## src/rtl/hazard_stall_controller_pkg.sv

```systemverilog
// hazard_stall_controller_pkg: shared pipeline hazard state, stage control bundle and register width
package hazard_stall_controller_pkg;

    localparam int RegAddrWidth = 5;

    typedef enum logic {
        RUN,
        MULDIV_WAIT
    } hazard_state_e;

    typedef struct packed {
        logic stall_pc;
        logic stall_if_id;
        logic stall_id_ex;
        logic stall_ex_mem;
        logic flush_if_id;
        logic flush_id_ex;
        logic flush_ex_mem;
        logic flush_mem_wb;
    } stage_ctrl_t;

endpackage

```

## src/rtl/hazard_stall_controller.sv

```systemverilog
// hazard_stall_controller: 5-stage pipeline stall/flush sequencer; HAZARD_PERF_COUNTERS_EN adds stall/flush cycle counters
module hazard_stall_controller #(
    parameter int RegAddrWidth  = hazard_stall_controller_pkg::RegAddrWidth,
    parameter int MulDivTimeout = 40,
    parameter int CntWidth      = 32
) (
    input  logic                    clk,
    input  logic                    reset,
    input  logic [RegAddrWidth-1:0] ID_RS1,
    input  logic [RegAddrWidth-1:0] ID_RS2,
    input  logic                    ID_RS1_used,
    input  logic                    ID_RS2_used,
    input  logic [RegAddrWidth-1:0] EX_rd,
    input  logic                    EX_Reg_File_EN,
    input  logic                    EX_Mem_Read_EN,
    input  logic                    EX_MulDiv_EN,
    input  logic                    EX_Branch_Taken,
    input  logic                    MEM_Mem_Access,
    input  logic                    dmem_ready,
    input  logic                    muldiv_done,
    output logic                    stall_pc,
    output logic                    stall_if_id,
    output logic                    stall_id_ex,
    output logic                    stall_ex_mem,
    output logic                    flush_if_id,
    output logic                    flush_id_ex,
    output logic                    flush_ex_mem,
    output logic                    flush_mem_wb,
    output logic                    muldiv_start,
    output logic                    muldiv_timeout,
    output logic [CntWidth-1:0]     stall_cycles,
    output logic [CntWidth-1:0]     flush_cycles
);
    import hazard_stall_controller_pkg::*;

    localparam int TW = $clog2(MulDivTimeout + 1);
    localparam logic [TW-1:0] TMO_LAST = TW'(MulDivTimeout - 1);

    hazard_state_e state_q, state_d;
    logic [TW-1:0] tmo_q, tmo_d;
    stage_ctrl_t ctrl;
    logic start, tmo, load_use, mem_wait;

    assign mem_wait = MEM_Mem_Access && !dmem_ready;
    assign load_use = EX_Mem_Read_EN && EX_Reg_File_EN && EX_rd != '0 &&
                      ((ID_RS1_used && ID_RS1 == EX_rd) || (ID_RS2_used && ID_RS2 == EX_rd));

    always_comb begin
        ctrl    = '0;
        state_d = state_q;
        tmo_d   = '0;
        start   = 1'b0;
        tmo     = 1'b0;
        if (reset) begin
            state_d = RUN;
        end else if (state_q == MULDIV_WAIT) begin
            if (muldiv_done || tmo_q == TMO_LAST) begin
                state_d = RUN;
                tmo     = !muldiv_done;
            end else begin
                ctrl.stall_pc     = 1'b1;
                ctrl.stall_if_id  = 1'b1;
                ctrl.stall_id_ex  = 1'b1;
                ctrl.flush_ex_mem = 1'b1;
                tmo_d             = tmo_q + TW'(1);
            end
        end else if (mem_wait) begin
            // branch squash and mul/div launch wait until memory frees the pipe
            ctrl.stall_pc     = 1'b1;
            ctrl.stall_if_id  = 1'b1;
            ctrl.stall_id_ex  = 1'b1;
            ctrl.stall_ex_mem = 1'b1;
            ctrl.flush_mem_wb = 1'b1;
        end else if (EX_Branch_Taken) begin
            ctrl.flush_if_id = 1'b1;
            ctrl.flush_id_ex = 1'b1;
        end else if (EX_MulDiv_EN) begin
            start             = 1'b1;
            ctrl.stall_pc     = 1'b1;
            ctrl.stall_if_id  = 1'b1;
            ctrl.stall_id_ex  = 1'b1;
            ctrl.flush_ex_mem = 1'b1;
            state_d           = MULDIV_WAIT;
        end else if (load_use) begin
            ctrl.stall_pc    = 1'b1;
            ctrl.stall_if_id = 1'b1;
            ctrl.flush_id_ex = 1'b1;
        end
    end

    always_ff @(posedge clk) begin
        if (reset) begin
            state_q <= RUN;
            tmo_q   <= '0;
        end else begin
            state_q <= state_d;
            tmo_q   <= tmo_d;
        end
    end

    assign stall_pc       = ctrl.stall_pc;
    assign stall_if_id    = ctrl.stall_if_id;
    assign stall_id_ex    = ctrl.stall_id_ex;
    assign stall_ex_mem   = ctrl.stall_ex_mem;
    assign flush_if_id    = ctrl.flush_if_id;
    assign flush_id_ex    = ctrl.flush_id_ex;
    assign flush_ex_mem   = ctrl.flush_ex_mem;
    assign flush_mem_wb   = ctrl.flush_mem_wb;
    assign muldiv_start   = start;
    assign muldiv_timeout = tmo;

`ifdef HAZARD_PERF_COUNTERS_EN
    logic [CntWidth-1:0] stall_cnt_q, stall_cnt_d, flush_cnt_q, flush_cnt_d;

    assign stall_cnt_d = stall_cnt_q + CntWidth'(ctrl.stall_pc);
    assign flush_cnt_d = flush_cnt_q + CntWidth'(ctrl.flush_if_id | ctrl.flush_id_ex);

    always_ff @(posedge clk) begin
        if (reset) begin
            stall_cnt_q <= '0;
            flush_cnt_q <= '0;
        end else begin
            stall_cnt_q <= stall_cnt_d;
            flush_cnt_q <= flush_cnt_d;
        end
    end

    assign stall_cycles = stall_cnt_q;
    assign flush_cycles = flush_cnt_q;
`else
    assign stall_cycles = '0;
    assign flush_cycles = '0;
`endif

endmodule

```

## config.mk

```make
export PLATFORM = asap7
export DESIGN_NAME = hazard_stall_controller
export DESIGN_NICKNAME = d
export VERILOG_FILES = /design/src/rtl/hazard_stall_controller_pkg.sv /design/src/rtl/hazard_stall_controller.sv
export SDC_FILE = /design/constraint.sdc
export NUM_CORES = 1
export LEC_CHECK = 0
export BUFFER_PORTS_ARGS = -buffer_cell BUFx2_ASAP7_75t_R
export CORE_MARGIN = 2.5
export CORE_UTILIZATION = 30
export CORNER = BC
export DETAILED_ROUTE_END_ITERATION = 12
export PLACE_DENSITY = 0.73
export SETUP_SLACK_MARGIN = 40.0
export SLEW_MARGIN = 10
export SYNTH_ARGS = -nofsm -noshare
export SYNTH_HDL_FRONTEND = slang
export SYNTH_SLANG_ARGS = --single-unit
export TNS_END_PERCENT = 30
```

## constraint.sdc

```tcl
# times in ps, capacitances in fF
create_clock -name clk -period 190 [get_ports clk]
set_clock_uncertainty 20 [all_clocks]
set_input_delay 9.5 -clock clk [delete_from_list [all_inputs] [get_ports clk]]
set_output_delay 9.5 -clock clk [all_outputs]
set_load 1 [all_outputs]
```

## asap7_excerpts/config.mk

```make
# Some lines of asap7/config.mk
# The design's config.mk overrides what is set with ?=.
export DONT_USE_CELLS          = *x1p*_ASAP7* *xp*_ASAP7*
export DONT_USE_CELLS          += SDF* ICG*
export IO_PLACER_H             ?= M4
export IO_PLACER_V             ?= M5
export PLACE_DENSITY ?= 0.60
export MIN_ROUTING_LAYER       ?= M2
export MIN_CLK_ROUTING_LAYER   ?= M4
export MAX_ROUTING_LAYER       ?= M7
```

## asap7_excerpts/tech.lef

```lef
# Some lines of asap7/lef/asap7_tech_1x_201209.lef
LAYER M2
  TYPE ROUTING ;
  DIRECTION HORIZONTAL ;
  WIDTH 0.018 ;
  PITCH 0.045 0.036 ;
END M2
LAYER M3
  TYPE ROUTING ;
  DIRECTION VERTICAL ;
  PITCH 0.036 ;
  WIDTH 0.018 ;
END M3
LAYER M4
  TYPE ROUTING ;
  DIRECTION HORIZONTAL ;
  PITCH 0.048 ;
  WIDTH 0.024 ;
END M4
LAYER M5
  TYPE ROUTING ;
  DIRECTION VERTICAL ;
  PITCH 0.048 ;
  WIDTH 0.024 ;
END M5
LAYER M6
  TYPE ROUTING ;
  DIRECTION HORIZONTAL ;
  PITCH 0.064 ;
  WIDTH 0.032 ;
END M6
LAYER M7
  TYPE ROUTING ;
  DIRECTION VERTICAL ;
  PITCH 0.064 ;
  WIDTH 0.032 ;
  TYPE ROUTING ;
  DIRECTION VERTICAL ;
END M7
# Some lines of asap7/lef/asap7sc7p5t_28_R_1x_220121a.lef
SITE asap7sc7p5t
  CLASS CORE ;
  SIZE 0.054 BY 0.270 ;
END asap7sc7p5t
```

## asap7_excerpts/setRC.tcl

```tcl
# Some lines of asap7/setRC.tcl
# kohm/um and fF/um, for estimates until the routed wires are extracted.
set_layer_rc -layer M2 -resistance 4.62311E-02 -capacitance 1.84542E-01
set_layer_rc -layer M3 -resistance 3.63251E-02 -capacitance 1.53955E-01
set_layer_rc -layer M4 -resistance 2.03083E-02 -capacitance 1.89434E-01
set_layer_rc -layer M5 -resistance 1.93005E-02 -capacitance 1.71593E-01
set_layer_rc -layer M6 -resistance 1.18619E-02 -capacitance 1.76146E-01
set_layer_rc -layer M7 -resistance 1.25311E-02 -capacitance 1.47030E-01
set_wire_rc -signal -resistance 3.23151E-02 -capacitance 1.73323E-01
set_wire_rc -clock -resistance 5.13971E-02 -capacitance 1.44549E-01
```

## asap7_excerpts/cells.lib

```liberty
/* Excerpt of the cell library that the flow read, with its values unchanged. It holds, for a
   selection of cell families, the type with the most total area after synthesis of run 1. Some
   cells of the worst setup path after synthesis of run 1 are included. Delay tables are given for
   some arcs of that path, cut to the rows and columns near its slews and loads. Of an arc's
   conditions, only those that set its delay on the path are kept. Further tables are examples, with
   their first few index points only. All files have the units and conditions of the first. Other
   cells, attributes and tables are omitted. */
/* asap7/lib/NLDM/asap7sc7p5t_AO_RVT_FF_nldm_211120.lib.gz */
library (asap7sc7p5t_AO_RVT_FF_nldm_211120) {
  delay_model : table_lookup;
  capacitive_load_unit (1,ff);
  leakage_power_unit : "1pW";
  time_unit : "1ps";
  voltage_unit : "1V";
  nom_temperature : 0;
  nom_voltage : 0.77;
  operating_conditions (PVT_0P77V_0C) {
    process : 1;
    temperature : 0;
    voltage : 0.77;
  }
  lu_table_template (delay_template_7x7_x1) {
    variable_1 : input_net_transition;
    variable_2 : total_output_net_capacitance;
  }
  cell (AO211x2_ASAP7_75t_R) {
    area : 0.23328;
    pin (Y) {
      direction : output;
      function : "(A1 * A2) + (B) + (C)";
      timing () {
        related_pin : "C";
        timing_sense : positive_unate;
        timing_type : combinational;
        when : "(A1 * !A2 * !B)";
        cell_fall (delay_template_7x7_x1) {
          index_1 ("5, 10");
          index_2 ("1.44, 2.88");
          values ( \
            "16.0451, 18.5376", \
            "17.4305, 19.9253" \
          );
        }
      }
    }
    pin (A1) {
      direction : input;
      capacitance : 0.99904;
    }
    pin (A2) {
      direction : input;
      capacitance : 0.946684;
    }
    pin (B) {
      direction : input;
      capacitance : 0.903784;
    }
    pin (C) {
      direction : input;
      capacitance : 0.944065;
    }
  }
  cell (AO32x1_ASAP7_75t_R) {
    area : 0.11664;
    pin (Y) {
      direction : output;
      function : "(A1 * A2 * A3) + (B1 * B2)";
      timing () {
        related_pin : "B2";
        timing_sense : positive_unate;
        timing_type : combinational;
        when : "(A1 * A2 * !A3 * B1)";
        cell_fall (delay_template_7x7_x1) {
          index_1 ("10, 20, 40");
          index_2 ("0.72, 1.44");
          values ( \
            "22.3644, 24.8512", \
            "25.5046, 27.9711", \
            "31.3721, 33.835" \
          );
        }
      }
    }
    pin (A1) {
      direction : input;
      capacitance : 0.555933;
    }
    pin (A2) {
      direction : input;
      capacitance : 0.469737;
    }
    pin (A3) {
      direction : input;
      capacitance : 0.517448;
    }
    pin (B1) {
      direction : input;
      capacitance : 0.485909;
    }
    pin (B2) {
      direction : input;
      capacitance : 0.443089;
    }
  }
}
/* asap7/lib/NLDM/asap7sc7p5t_INVBUF_RVT_FF_nldm_220122.lib.gz */
library (asap7sc7p5t_INVBUF_RVT_FF_nldm_211120) {
  lu_table_template (delay_template_7x7_x1) {
    variable_1 : input_net_transition;
    variable_2 : total_output_net_capacitance;
  }
  power_lut_template (power_template_7x7_x1) {
    variable_1 : input_transition_time;
    variable_2 : total_output_net_capacitance;
  }
  cell (BUFx2_ASAP7_75t_R) {
    area : 0.0729;
    leakage_power () {
      value : 86.9786;
    }
    pin (Y) {
      direction : output;
      function : "A";
      timing () {
        related_pin : "A";
        timing_sense : positive_unate;
        timing_type : combinational;
        cell_fall (delay_template_7x7_x1) {
          index_1 ("5, 10, 20");
          index_2 ("1.44, 2.88");
          values ( \
            "13.3951, 15.6055", \
            "15.033, 17.2451", \
            "18.1586, 20.3794" \
          );
        }
      }
      internal_power () {
        related_pin : "A";
        rise_power (power_template_7x7_x1) {
          index_1 ("5, 10");
          index_2 ("1.44, 2.88, 5.76");
          values ( \
            "0.225307, 0.235589, 0.246502", \
            "0.218563, 0.227516, 0.237905" \
          );
        }
      }
    }
    pin (A) {
      direction : input;
      capacitance : 0.577042;
    }
  }
  cell (BUFx6f_ASAP7_75t_R) {
    area : 0.1458;
    pin (Y) {
      direction : output;
      function : "A";
      timing () {
        related_pin : "A";
        timing_sense : positive_unate;
        timing_type : combinational;
        cell_fall (delay_template_7x7_x1) {
          index_1 ("10, 20");
          index_2 ("2.88, 5.76");
          values ( \
            "13.3651, 14.9841", \
            "16.4406, 18.0847" \
          );
        }
      }
    }
    pin (A) {
      direction : input;
      capacitance : 1.33316;
    }
  }
}
/* asap7/lib/NLDM/asap7sc7p5t_SIMPLE_RVT_FF_nldm_211120.lib.gz */
library (asap7sc7p5t_SIMPLE_RVT_FF_nldm_250407) {
  lu_table_template (delay_template_7x7) {
    variable_1 : input_net_transition;
    variable_2 : total_output_net_capacitance;
  }
  cell (AND2x2_ASAP7_75t_R) {
    area : 0.08748;
    cell_leakage_power : 91.3895;
    leakage_power () {
      value : 91.3895;
    }
    pin (Y) {
      direction : output;
      function : "(A * B)";
    }
    pin (A) {
      direction : input;
      capacitance : 0.565527;
    }
    pin (B) {
      direction : input;
      capacitance : 0.577011;
    }
  }
  cell (OR3x1_ASAP7_75t_R) {
    area : 0.08748;
    pin (Y) {
      direction : output;
      function : "(A) + (B) + (C)";
      timing () {
        related_pin : "B";
        timing_sense : positive_unate;
        timing_type : combinational;
        cell_fall (delay_template_7x7) {
          index_1 ("10, 20, 40");
          index_2 ("0.72, 1.44, 2.88, 5.76");
          values ( \
            "20.2748, 22.8326, 27.0857, 34.4821", \
            "22.4748, 25.0305, 29.2927, 36.6892", \
            "25.9875, 28.6273, 33.0291, 40.5594" \
          );
        }
      }
    }
    pin (A) {
      direction : input;
      capacitance : 0.653695;
    }
    pin (B) {
      direction : input;
      capacitance : 0.613187;
    }
    pin (C) {
      direction : input;
      capacitance : 0.646268;
    }
  }
  cell (OR4x1_ASAP7_75t_R) {
    area : 0.10206;
    pin (Y) {
      direction : output;
      function : "(A) + (B) + (C) + (D)";
      timing () {
        related_pin : "D";
        timing_sense : positive_unate;
        timing_type : combinational;
        cell_fall (delay_template_7x7) {
          index_1 ("10, 20, 40");
          index_2 ("0.72, 1.44");
          values ( \
            "26.2724, 29.148", \
            "27.7786, 30.6621", \
            "30.1552, 33.0999" \
          );
        }
      }
    }
    pin (A) {
      direction : input;
      capacitance : 0.65693;
    }
    pin (B) {
      direction : input;
      capacitance : 0.613645;
    }
    pin (C) {
      direction : input;
      capacitance : 0.612334;
    }
    pin (D) {
      direction : input;
      capacitance : 0.630443;
    }
  }
  cell (XNOR2x2_ASAP7_75t_R) {
    area : 0.16038;
    cell_leakage_power : 154.365;
    leakage_power () {
      value : 154.365;
    }
    pin (Y) {
      direction : output;
      function : "(A * B) + (!A * !B)";
    }
    pin (A) {
      direction : input;
      capacitance : 1.08224;
    }
    pin (B) {
      direction : input;
      capacitance : 1.01434;
    }
  }
}
/* asap7/lib/NLDM/asap7sc7p5t_SEQ_RVT_FF_nldm_220123.lib */
library (asap7sc7p5t_SEQ_RVT_FF_nldm_220123) {
  lu_table_template (delay_template_7x7) {
    variable_1 : input_net_transition;
    variable_2 : total_output_net_capacitance;
  }
  cell (DFFHQNx1_ASAP7_75t_R) {
    area : 0.2916;
    leakage_power () {
      value : 150.698;
    }
    pin (QN) {
      direction : output;
      function : "IQN";
      timing () {
        related_pin : "CLK";
        timing_sense : non_unate;
        timing_type : rising_edge;
        cell_fall (delay_template_7x7) {
          index_1 ("5, 10");
          index_2 ("2.88, 5.76");
          values ( \
            "41.5655, 50.4255", \
            "43.095, 51.954" \
          );
        }
      }
    }
    pin (CLK) {
      direction : input;
      capacitance : 0.52201;
    }
    pin (D) {
      direction : input;
      capacitance : 0.62135;
    }
    ff (IQN,IQNN) {
      clocked_on : "CLK";
      next_state : "!D";
    }
  }
}
```

* The excerpt's cells in the synthesized netlist of run 1
** Cells by type
- BUFx2 :: number 66, area of all instances 4.811 µm²
- DFFHQNx1 :: number 7, area of all instances 2.041 µm²
- XNOR2x2 :: number 12, area of all instances 1.925 µm²
- AND2x2 :: number 8, area of all instances 0.700 µm²
- AO32x1 :: number 3, area of all instances 0.350 µm²
- BUFx6f :: number 2, area of all instances 0.292 µm²
- AO211x2 :: number 1, area of all instances 0.233 µm²
- OR4x1 :: number 2, area of all instances 0.204 µm²
- OR3x1 :: number 1, area of all instances 0.087 µm²
- types not in the excerpt (13) :: number 33, area of all instances 2.887 µm²
- all cells :: number 135, area of all instances 13.530 µm²

* Worst setup path after synthesis of run 1, arc by arc
No wires, ideal clock.
** Start of the path
- Kind :: register to output
- Clock arrival at the launching flip-flop :: 0.0 ps
** Arcs
- DFFHQNx1 :: pins CLK->QN, edge in and out rise->fall, slew at the input 0.0 ps, fanout 5, load 4.78 fF, cell delay 45.9 ps
- OR3x1 :: pins B->Y, edge in and out fall->fall, slew at the input 33.6 ps, fanout 3, load 1.87 fF, cell delay 28.8 ps
- OR4x1 :: pins D->Y, edge in and out fall->fall, slew at the input 14.6 ps, fanout 2, load 0.88 fF, cell delay 27.6 ps
- AO32x1 :: pins B2->Y, edge in and out fall->fall, slew at the input 10.7 ps, fanout 1, load 1.33 fF, cell delay 24.7 ps
- BUFx6f :: pins A->Y, edge in and out fall->fall, slew at the input 11.8 ps, fanout 3, load 2.51 fF, cell delay 13.7 ps
- AO211x2 :: pins C->Y, edge in and out fall->fall, slew at the input 5.6 ps, fanout 2, load 1.58 fF, cell delay 16.4 ps
- BUFx2 :: pins A->Y, edge in and out fall->fall, slew at the input 8.2 ps, fanout 1, load 1.00 fF, cell delay 13.8 ps
** At the end point
- Arrival time :: 170.9 ps
- Data required time :: 160.5 ps
- Slack :: -10.4 ps

==> impl_metrics.yaml, run 1 <==
worst_setup_path:
  crit_fanout: 3
  start_kind: "flip-flop"
  path_class: "flip-flop to output pin"
  endpoint_kind: "output pin"
  worstPathRequired_ps: 161
  arrival_ps: 178
final_layout:
  final_cell_mix: "64 x TIELOx1, 38 x BUFx2, 13 x BUFx3, 12 x XNOR2x2, 9 x INVx1"
  stdcell_count: 230
  diodes: 0
  final_common_cell: "TIELOx1"
  nNetsFinal: 209
  synthToLayoutAreaGrowth_pct: 23.6
  drive_gt1_share_pct: 44.0
die:
  die_y_um: 11.7
  core_um2: 43.0
  rows: 24
  die_w_um: 11.7
  die-area_um2: 137
  start_util_pct: 31.4
  ios: 100
run:
  max_cap_viol_count: 0
placed_design:
  dp_slack_ps: 9.90
  gp_congestion: 0.494
  dp_cells: 218
  io_buffers: 35
  post-dp-hpwl_um: 418
clocking:
  insertion_delay_ps: 27
  root_buffer: "BUFx2"
  cts_num_sinks: 7
  clockBufferDepth: 2
  cts_made_buffers: 3
  tritoncts: "built"
  h-tree-depth: 1
  clk_pin_slew_ps: 11
drt:
  firstDrtPassIters: 2
  drt_wl_total_um: 444
  drc_errors: 0
  drtIter0Drc: 1
  ant_nets: 0
  wl_per_cell_um: 1.93
  num_vias: 1044
  viasPerCell: 4.54
sta:
  rsz0062_at_grt: "yes"
  max_slew.worst_pin.slew_ps: 25.3
  fmax_ghz: 4.81
  hold_violations: 0
  max_slew_margin_pct: 92.1
  post-route-period-util_pct: 109
  report.final.slew_viol_count: 0
  timing.hold.ws_ps: 2.94
  setup_ws_ps: -17.8
  finalSetupViolCount: 4
  timing.final.crit_period_ps: 208
synthesis:
  synth_seq_cells: 7
  yosys.cell_types.count: 22
  synth_area_leaders: "BUFx2 36%, DFFHQNx1 15%, XNOR2x2 14%"
  yosysTopAreaCellShare_pct: 35.6
  syn_avg_cell_area_um2: 0.100
  syn_inst: 135
  yosysTopAreaCell: "BUFx2"
  ys_seq_area_share_pct: 15.1
  ys_warn_count: 1
  syn_area_um2: 13.5
run_status:
  outcome: "finished with violations"
  violations: "negative setup slack"
worst_hold_path:
  hold_class: "input port to flip-flop"
global_routing:
  grt_overflow_total: 0
  grt_max_degree: 8
  grt_pass1_vias: 1103
  grt_pass1_wl_um: 629
  grt.total_usage_pct: 3.75
power_and_ir_drop:
  p_leak_nw: 9.27
  pwr_density_cell_nw_per_um2: 10300
  ir_worst_vdd_mv: 1.61
logic make-up (layout without fill, tap and decap cells):
kind of cell / Yosys count / count (layout) / share of synthesized area, %
AO/OA/AOI/OAI: 11 / 11 / 9.48
XOR/XNOR: 13 / 13 / 15.4
buffers and inverters: 77 / 61 / 40.6
flip-flops: 7 / 7 / 15.1
other: 1 / 64 / 0.323
AND/OR/NAND/NOR: 26 / 26 / 19.1
stage by stage:
| stage | area (um^2) | util (%) | power (mW) | setup TNS [ps] |
|---|---|---|---|---|
| finish | 16.7 | 38.9 | 0.172 | -53.4 |
| global route | 16.7 | 38.9 | 0.181 | -77.2 |
| CTS | 16.7 | 38.8 | 0.170 | -59.4 |
| detailed placement | 15.6 | 36.2 | 0.117 | 0 |
| global placement | 15.6 | 36.2 | 0.117 | 0 |
| floorplan | 16.3 | - | 0.125 | -6.38 |
critical path: stages, from the launching register on:
cell,delay (ps)
DFFHQNx2,41
OR3x1,23
OR4x1,25
AO32x1,28
AO211x2,19
BUFx3,13
power by group:
group	internal, mW	switching, mW
clock network	0.0277	0.0199
registers	0.0566	0.000286
logic	0.0359	0.0312
area by class of cell:
type,instances,area [um^2]
sequential,7,2.06
tap,48,1.40
inverter,9,0.394
clock buffer,4,0.292
tie,64,2.80
timing repair buffer,48,3.76
multi-input combinational,50,6.02
fill,247,26.3
path summary, 6_finish.rpt:
path / from / to / slack [ps] / depth (start not counted)
worst max register to register: tmo_q[1] / tmo_q[3] / 23 / 5
worst min-delay path: reset / tmo_q[2] / 3 / 4
worst min register to register: tmo_q[0] / tmo_q[0] / 37 / 2
worst max-delay path: tmo_q[1] / stall_pc / -18 / 5
cells in the mapped netlist:
| cell type | instances |
|---|---|
| OA211x2 | 1 |
| AO21x1 | 3 |
| OR2x2 | 1 |
| AO32x1 | 3 |
| INVx1 | 9 |
| XNOR2x2 | 12 |
| BUFx2 | 66 |
| DFFHQNx1 | 7 |
| AND3x1 | 4 |
| XOR2x2 | 1 |
| OR3x1 | 1 |
| OA21x2 | 2 |
| AO211x2 | 1 |
| NOR3x1 | 2 |
| AND2x2 | 8 |
| OR4x1 | 2 |
| OR5x1 | 2 |
| TIELOx1 | 1 |
| NOR2x1 | 1 |
| BUFx6f | 2 |
| AND4x1 | 5 |
| OAI21x1 | 1 |
sequential cells by signal, indices dropped and copies added (netlist names):
register and cells:
state_q 1, tmo_q 6
repair_timing:
action,CTS,global route
hold buffers,7,0
pin swaps,10,6
setup buffers,1,0
endpoints found under the hold margin,2,0
resized for setup,8,3
endpoints found under the setup margin,13,13
cloned,0,0
per-layer routing:
metal / global-route usage, % / wire, um
M7: 0 / 0
M6: 0 / 0
M5: 5.47 / 101
M4: 3.51 / 83
M3: 4.79 / 133
M2: 5.62 / 126
Note: power is estimated with default switching activity, not from simulation.
==> run 2: changes to the inputs <==
--- a/config.mk
+++ b/config.mk
@@ -6,11 +6,13 @@
 export NUM_CORES = 1
 export LEC_CHECK = 0
 export BUFFER_PORTS_ARGS = -buffer_cell BUFx2_ASAP7_75t_R
+export CELL_PAD_IN_SITES_DETAIL_PLACEMENT = 1
+export CELL_PAD_IN_SITES_GLOBAL_PLACEMENT = 1
 export CORE_MARGIN = 2.5
-export CORE_UTILIZATION = 30
+export CORE_UTILIZATION = 23
 export CORNER = BC
 export DETAILED_ROUTE_END_ITERATION = 12
-export PLACE_DENSITY = 0.73
+export PLACE_DENSITY = 0.82
 export SETUP_SLACK_MARGIN = 40.0
 export SLEW_MARGIN = 10
 export SYNTH_ARGS = -nofsm -noshare
==> run 2 against run 1 <==
The run still ends with negative setup slack unresolved. Largest power group is now the clock network. Register-to-register slack about the same. Die area up 17%. Highest routed layer unchanged. Critical path type unchanged. Design area up 2.3%. First-iteration DRC count up 100%. Critical path depth unchanged.
==> impl_metrics.yaml, run 2 (same netlist as run 1, synthesis figures left out) <==
worst_setup_path:
  worstPathRequired_ps: 161
  crit_fanout: 3
  endpoint_kind: "output pin"
  reg2regPathDepth: 5
  arrival_ps: 183
  start_kind: "flip-flop"
  path_class: "flip-flop to output pin"
final_layout:
  synthToLayoutAreaGrowth_pct: 26.4
  fillers: 384
  largest-register: "tmo_q"
  diodes: 0
  nNetsFinal: 210
  drive_gt1_share_pct: 44.3
  final_common_cell: "TIELOx1"
  largest_register_ffs: 6
  top_regs: "tmo_q (6), state_q (1)"
  final_cell_mix: "64 x TIELOx1, 40 x BUFx2, 12 x XNOR2x2, 11 x BUFx3, 9 x INVx1"
worst_hold_path:
  hold_class: "input port to flip-flop"
  hold_path_depth: 4
power_and_ir_drop:
  power_switching_uw: 56.3
  clockPowerShare_pct: 39.1
  ir_worst_vdd_mv: 2.26
  p_leak_nw: 9.46
  pwr_density_cell_nw_per_um2: 12000
  p_total_uw: 205
  p_sw_share_pct: 27.5
  comb_power_share_pct: 33.1
  p_seq_share_pct: 27.7
  p_int_uw: 148
drt:
  viasPerCell: 4.37
  drtIter0Drc: 2
  drc_errors: 0
  wl_per_cell_um: 2.06
  firstDrtPassIters: 2
  drt_wl_total_um: 488
  num_vias: 1036
  ant_nets: 0
placed_design:
  post-dp-hpwl_um: 456
  io_buffers: 35
  dp_slack_ps: 8.43
  gp_congestion: 0.498
clocking:
  tritoncts: "built"
  cts_num_sinks: 7
  clockBufferDepth: 2
  h-tree-depth: 1
  insertion_delay_ps: 29
  clk_pin_slew_ps: 13
  cts_made_buffers: 3
  root_buffer: "BUFx2"
die:
  die-area_um2: 161
  start_util_pct: 24.4
  die_y_um: 12.7
  rows: 27
  core_um2: 55.5
  ios: 100
  die_w_um: 12.7
sta:
  timing.final.crit_period_ps: 212
  finalSetupViolCount: 4
  hold_violations: 0
  setup_ws_ps: -22.3
  fmax_ghz: 4.71
  post-route-period-util_pct: 112
  max_slew_margin_pct: 92.0
  rsz0062_at_grt: "yes"
  max_slew.worst_pin.slew_ps: 25.7
  report.final.slew_viol_count: 0
global_routing:
  grt.total_usage_pct: 3.57
  grt_max_degree: 8
  grt_overflow_total: 0
  grt_pass1_vias: 1141
  grt_pass1_wl_um: 682
run:
  max_cap_viol_count: 0
run_status:
  violations: "negative setup slack"
  outcome: "finished with violations"
## run 2: metal layers
layer	GRT usage [%]	routed length, um	vias to the layer above
M1	-	-	404
M7	0	0	-
M2	3.24	91	454
M5	2.32	62	0
M4	5.54	123	65
M6	0	0	0
M3	6.91	210	113
## run 2: path summary, 6_finish.rpt
path | from | to | slack (ps)
min | reset | tmo_q[2] | 0.9
max reg2reg | tmo_q[1] | tmo_q[3] | 24
max | tmo_q[1] | stall_if_id | -22
min reg2reg | state_q | tmo_q[3] | 39
## run 2: through the flow
step                      hold slack (ps)  std cells  instance area, um^2  util (%)  TNS [ps]
after floorplan                     -5.29        198                 16.3         -     -6.38
after global placement               10.9        224                 15.8      28.4         0
after detailed placement             11.2        224                 15.8      28.4         0
after CTS                           0.769        237                 17.1      30.8     -67.9
after global routing                0.586        237                 17.1      30.8      -102
final                               0.949        237                 17.1      30.8     -70.3
## run 2: power groups by stage
stage / Clock [mW] / Sequential (mW) / Combinational, mW
final: 0.0801 / 0.0567 / 0.0678
after global routing: 0.0834 / 0.0567 / 0.0730
after CTS: 0.0805 / 0.0567 / 0.0653
after detailed placement: 0 / 0.0585 / 0.0593
after global placement: 0 / 0.0585 / 0.0587
after floorplan: 0 / 0.0589 / 0.0665
## run 2: layout make-up
| class | count | area, um^2 | area share (%) |
|---|---|---|---|
| multi-input combinational | 50 | 6.02 | 35.2 |
| timing repair buffer | 49 | 3.81 | 22.3 |
| tie | 64 | 2.80 | 16.4 |
| sequential | 7 | 2.06 | 12.0 |
| tap | 54 | 1.57 | 9.21 |
| clock buffer | 4 | 0.452 | 2.64 |
| inverter | 9 | 0.394 | 2.30 |
## run 2: worst max-delay path, cell delays in order, from the launching register on
cell and delay [ps]:
DFFHQNx2 43, OR3x1 24, OR4x1 24, AO32x1 28, AO211x2 19, BUFx2 14
## run 2: repair_timing
action,in CTS,in global routing
endpoints found under the setup margin,13,14
hold buffers,8,0
resized for setup,9,0
hold endpoints to repair,2,0
pin swaps,7,6
setup buffers,1,0
==> run 3: changes to the inputs <==
--- a/config.mk
+++ b/config.mk
@@ -13,6 +13,7 @@
 export CORNER = BC
 export DETAILED_ROUTE_END_ITERATION = 12
 export PLACE_DENSITY = 0.82
+export REMOVE_ABC_BUFFERS = 1
 export SETUP_SLACK_MARGIN = 40.0
 export SLEW_MARGIN = 10
 export SYNTH_ARGS = -nofsm -noshare
==> run 3 against run 2 <==
The flow still finishes with violations (negative setup slack). Core utilization rose by 0.16 points. Sequential share of layout area shrank 0.15 points. Global-route usage is essentially flat. Cell count did not move. Total power decreased by 15%. Sequential cell count unchanged. Via count up 1.7%. Critical path depth is the same. Clock power is 39% lower. Sequential power is essentially flat. Critical path type unchanged. Critical endpoint is now stall_pc. Largest cell class unchanged. Largest power group is now combinational logic.
==> impl_metrics.yaml, run 3 (same netlist as run 1, synthesis figures left out) <==
global_routing:
  grt_max_degree: 7
  grt.total_usage_pct: 3.56
  grt_overflow_total: 0
  grt_pass1_wl_um: 682
  grt_pass1_vias: 1190
run_status:
  violations: "negative setup slack"
  outcome: "finished with violations"
worst_setup_path:
  start_kind: "flip-flop"
  crit_fanout: 3
  worstPathRequired_ps: 161
  rr_endpoint: "tmo_q[5]"
  crit_start: "tmo_q[2]"
  crit_cells: 5
  crit_buf_inv: 1
  timing.rr.start: "tmo_q[0]"
  r2r_slack_ps: 22
  cp_slowest_cell: "DFFHQNx1"
  endpoint_kind: "output pin"
  critical-path-top-delay-family: "simple AND/OR/NAND/NOR gates"
  reg2regPathDepth: 6
  arrival_ps: 176
  path_cells: "OR3x1, OR4x1, AO32x1, AO211x2, BUFx3"
  path_class: "flip-flop to output pin"
  cpPeakStageDelay_ps: 38
  crit_end: "stall_pc"
die:
  die-area_um2: 161
  rows: 27
  ios: 100
  die_y_um: 12.7
  start_util_pct: 24.4
  die_w_um: 12.7
  core_um2: 55.5
final_layout:
  diodes: 0
  largest-register: "tmo_q"
  drive_gt1_share_pct: 44.8
  largest_register_ffs: 6
  final_common_cell: "TIELOx1"
  utilization_pct: 31.0
  nNetsFinal: 210
  top_regs: "tmo_q (6), state_q (1)"
  final_area_um2: 17.2
  final_cell_mix: "64 x TIELOx1, 37 x BUFx2, 14 x BUFx3, 12 x XNOR2x2, 8 x INVx1"
  synthToLayoutAreaGrowth_pct: 27.0
sta:
  setup_ws_ps: -15.8
  rsz0062_at_grt: "yes"
  timing.final.crit_period_ps: 206
  max_slew_margin_pct: 90.7
  finalSetupViolCount: 4
  fmax_ghz: 4.86
  post-route-period-util_pct: 108
  report.final.slew_viol_count: 0
  hold_violations: 0
  max_slew.worst_pin.slew_ps: 29.8
clocking:
  cts_num_sinks: 7
  insertion_delay_ps: 28
  root_buffer: "BUFx2"
  cts_made_buffers: 3
  clk_pin_slew_ps: 11
  tritoncts: "built"
  clockBufferDepth: 2
  h-tree-depth: 1
drt:
  ant_nets: 0
  drt_wl_total_um: 489
  wl_per_cell_um: 2.06
  drtIter0Drc: 17
  num_vias: 1054
  drc_errors: 0
  firstDrtPassIters: 3
  viasPerCell: 4.45
placed_design:
  io_buffers: 35
  post-dp-hpwl_um: 458
  dp_slack_ps: 7.91
  gp_congestion: 0.535
  dpl_cell_area_um2: 15.7
power_and_ir_drop:
  pwr_density_cell_nw_per_um2: 10100
  p_leak_nw: 9.60
  ir_worst_vdd_mv: 1.33
run:
  max_cap_viol_count: 0
worst_hold_path:
  hold_class: "input port to flip-flop"
## run 3: cell types whose count changed in the layout (fill, tap and decap cells not counted)
cell | before | now
BUFx6f | 1 | 2
BUFx3 | 11 | 14
NOR3x1 | 2 | 1
INVx1 | 9 | 8
DFFHQNx2 | 1 | 0
BUFx2 | 40 | 37
DFFHQNx1 | 6 | 7
NOR3x2 | 0 | 1
BUFx12 | 1 | 0
INVx2 | 0 | 1
## run 3: final cells by class
cell class / instances / area [um^2]
clock buffers: 4 / 0.292
inverters: 9 / 0.408
well taps: 54 / 1.57
flip-flops and latches: 7 / 2.04
fillers: 397 / 38.3
tie cells: 64 / 2.80
repair buffers: 49 / 3.92
multi-input cells: 50 / 6.15
## run 3: worst min path at each step
stage,start,depth (start not counted),slack (ps),endpoint
floorplan,EX_MulDiv_EN,1,-5,state_q
global placement,EX_MulDiv_EN,2,12,state_q
detailed placement,EX_MulDiv_EN,2,11,state_q
CTS,EX_Branch_Taken,4,2,state_q
global route,reset,4,3,state_q
finish,reset,4,2,state_q
## run 3: worst reg2reg max path: stages (launching register included)
cell      delay [ps]
DFFHQNx1          38
BUFx3             16
BUFx6f            14
OR4x1             32
NOR2x1             9
OA21x2            16
OA21x2            15
## run 3: repair_timing
action | 4_1_cts | 5_1_grt
hold buffers | 7 | 0
setup endpoints to repair | 13 | 14
pin swaps | 13 | 6
hold endpoints to repair | 2 | 0
gates resized for setup | 16 | 0
setup buffers | 2 | 0
## run 3: where the power goes
part / switching, mW / internal [mW]
combinational: 0.0321 / 0.0362
sequential: 0.000325 / 0.0565
clock: 0.0212 / 0.0277
total: 0.0537 / 0.120
## run 3: per-stage QoR
step,power (mW),instances,hold slack [ps],TNS (ps)
floorplan,0.0942,130,-5.29,0
global placement,0.117,224,11.5,0
detailed placement,0.118,224,10.8,0
finish,0.174,237,2.08,-45.5
global route,0.183,237,3.20,-73.1
CTS,0.172,237,1.67,-45.4
## run 3: metal layers
layer / track usage, % / routed length, um / vias to the layer above
M5: 3.24 / 81 / 2
M7: 0 / 0 / -
M1: - / - / 403
M4: 4.96 / 118 / 59
M6: 0 / 0 / 0
M2: 3.86 / 106 / 469
M3: 6.09 / 183 / 121
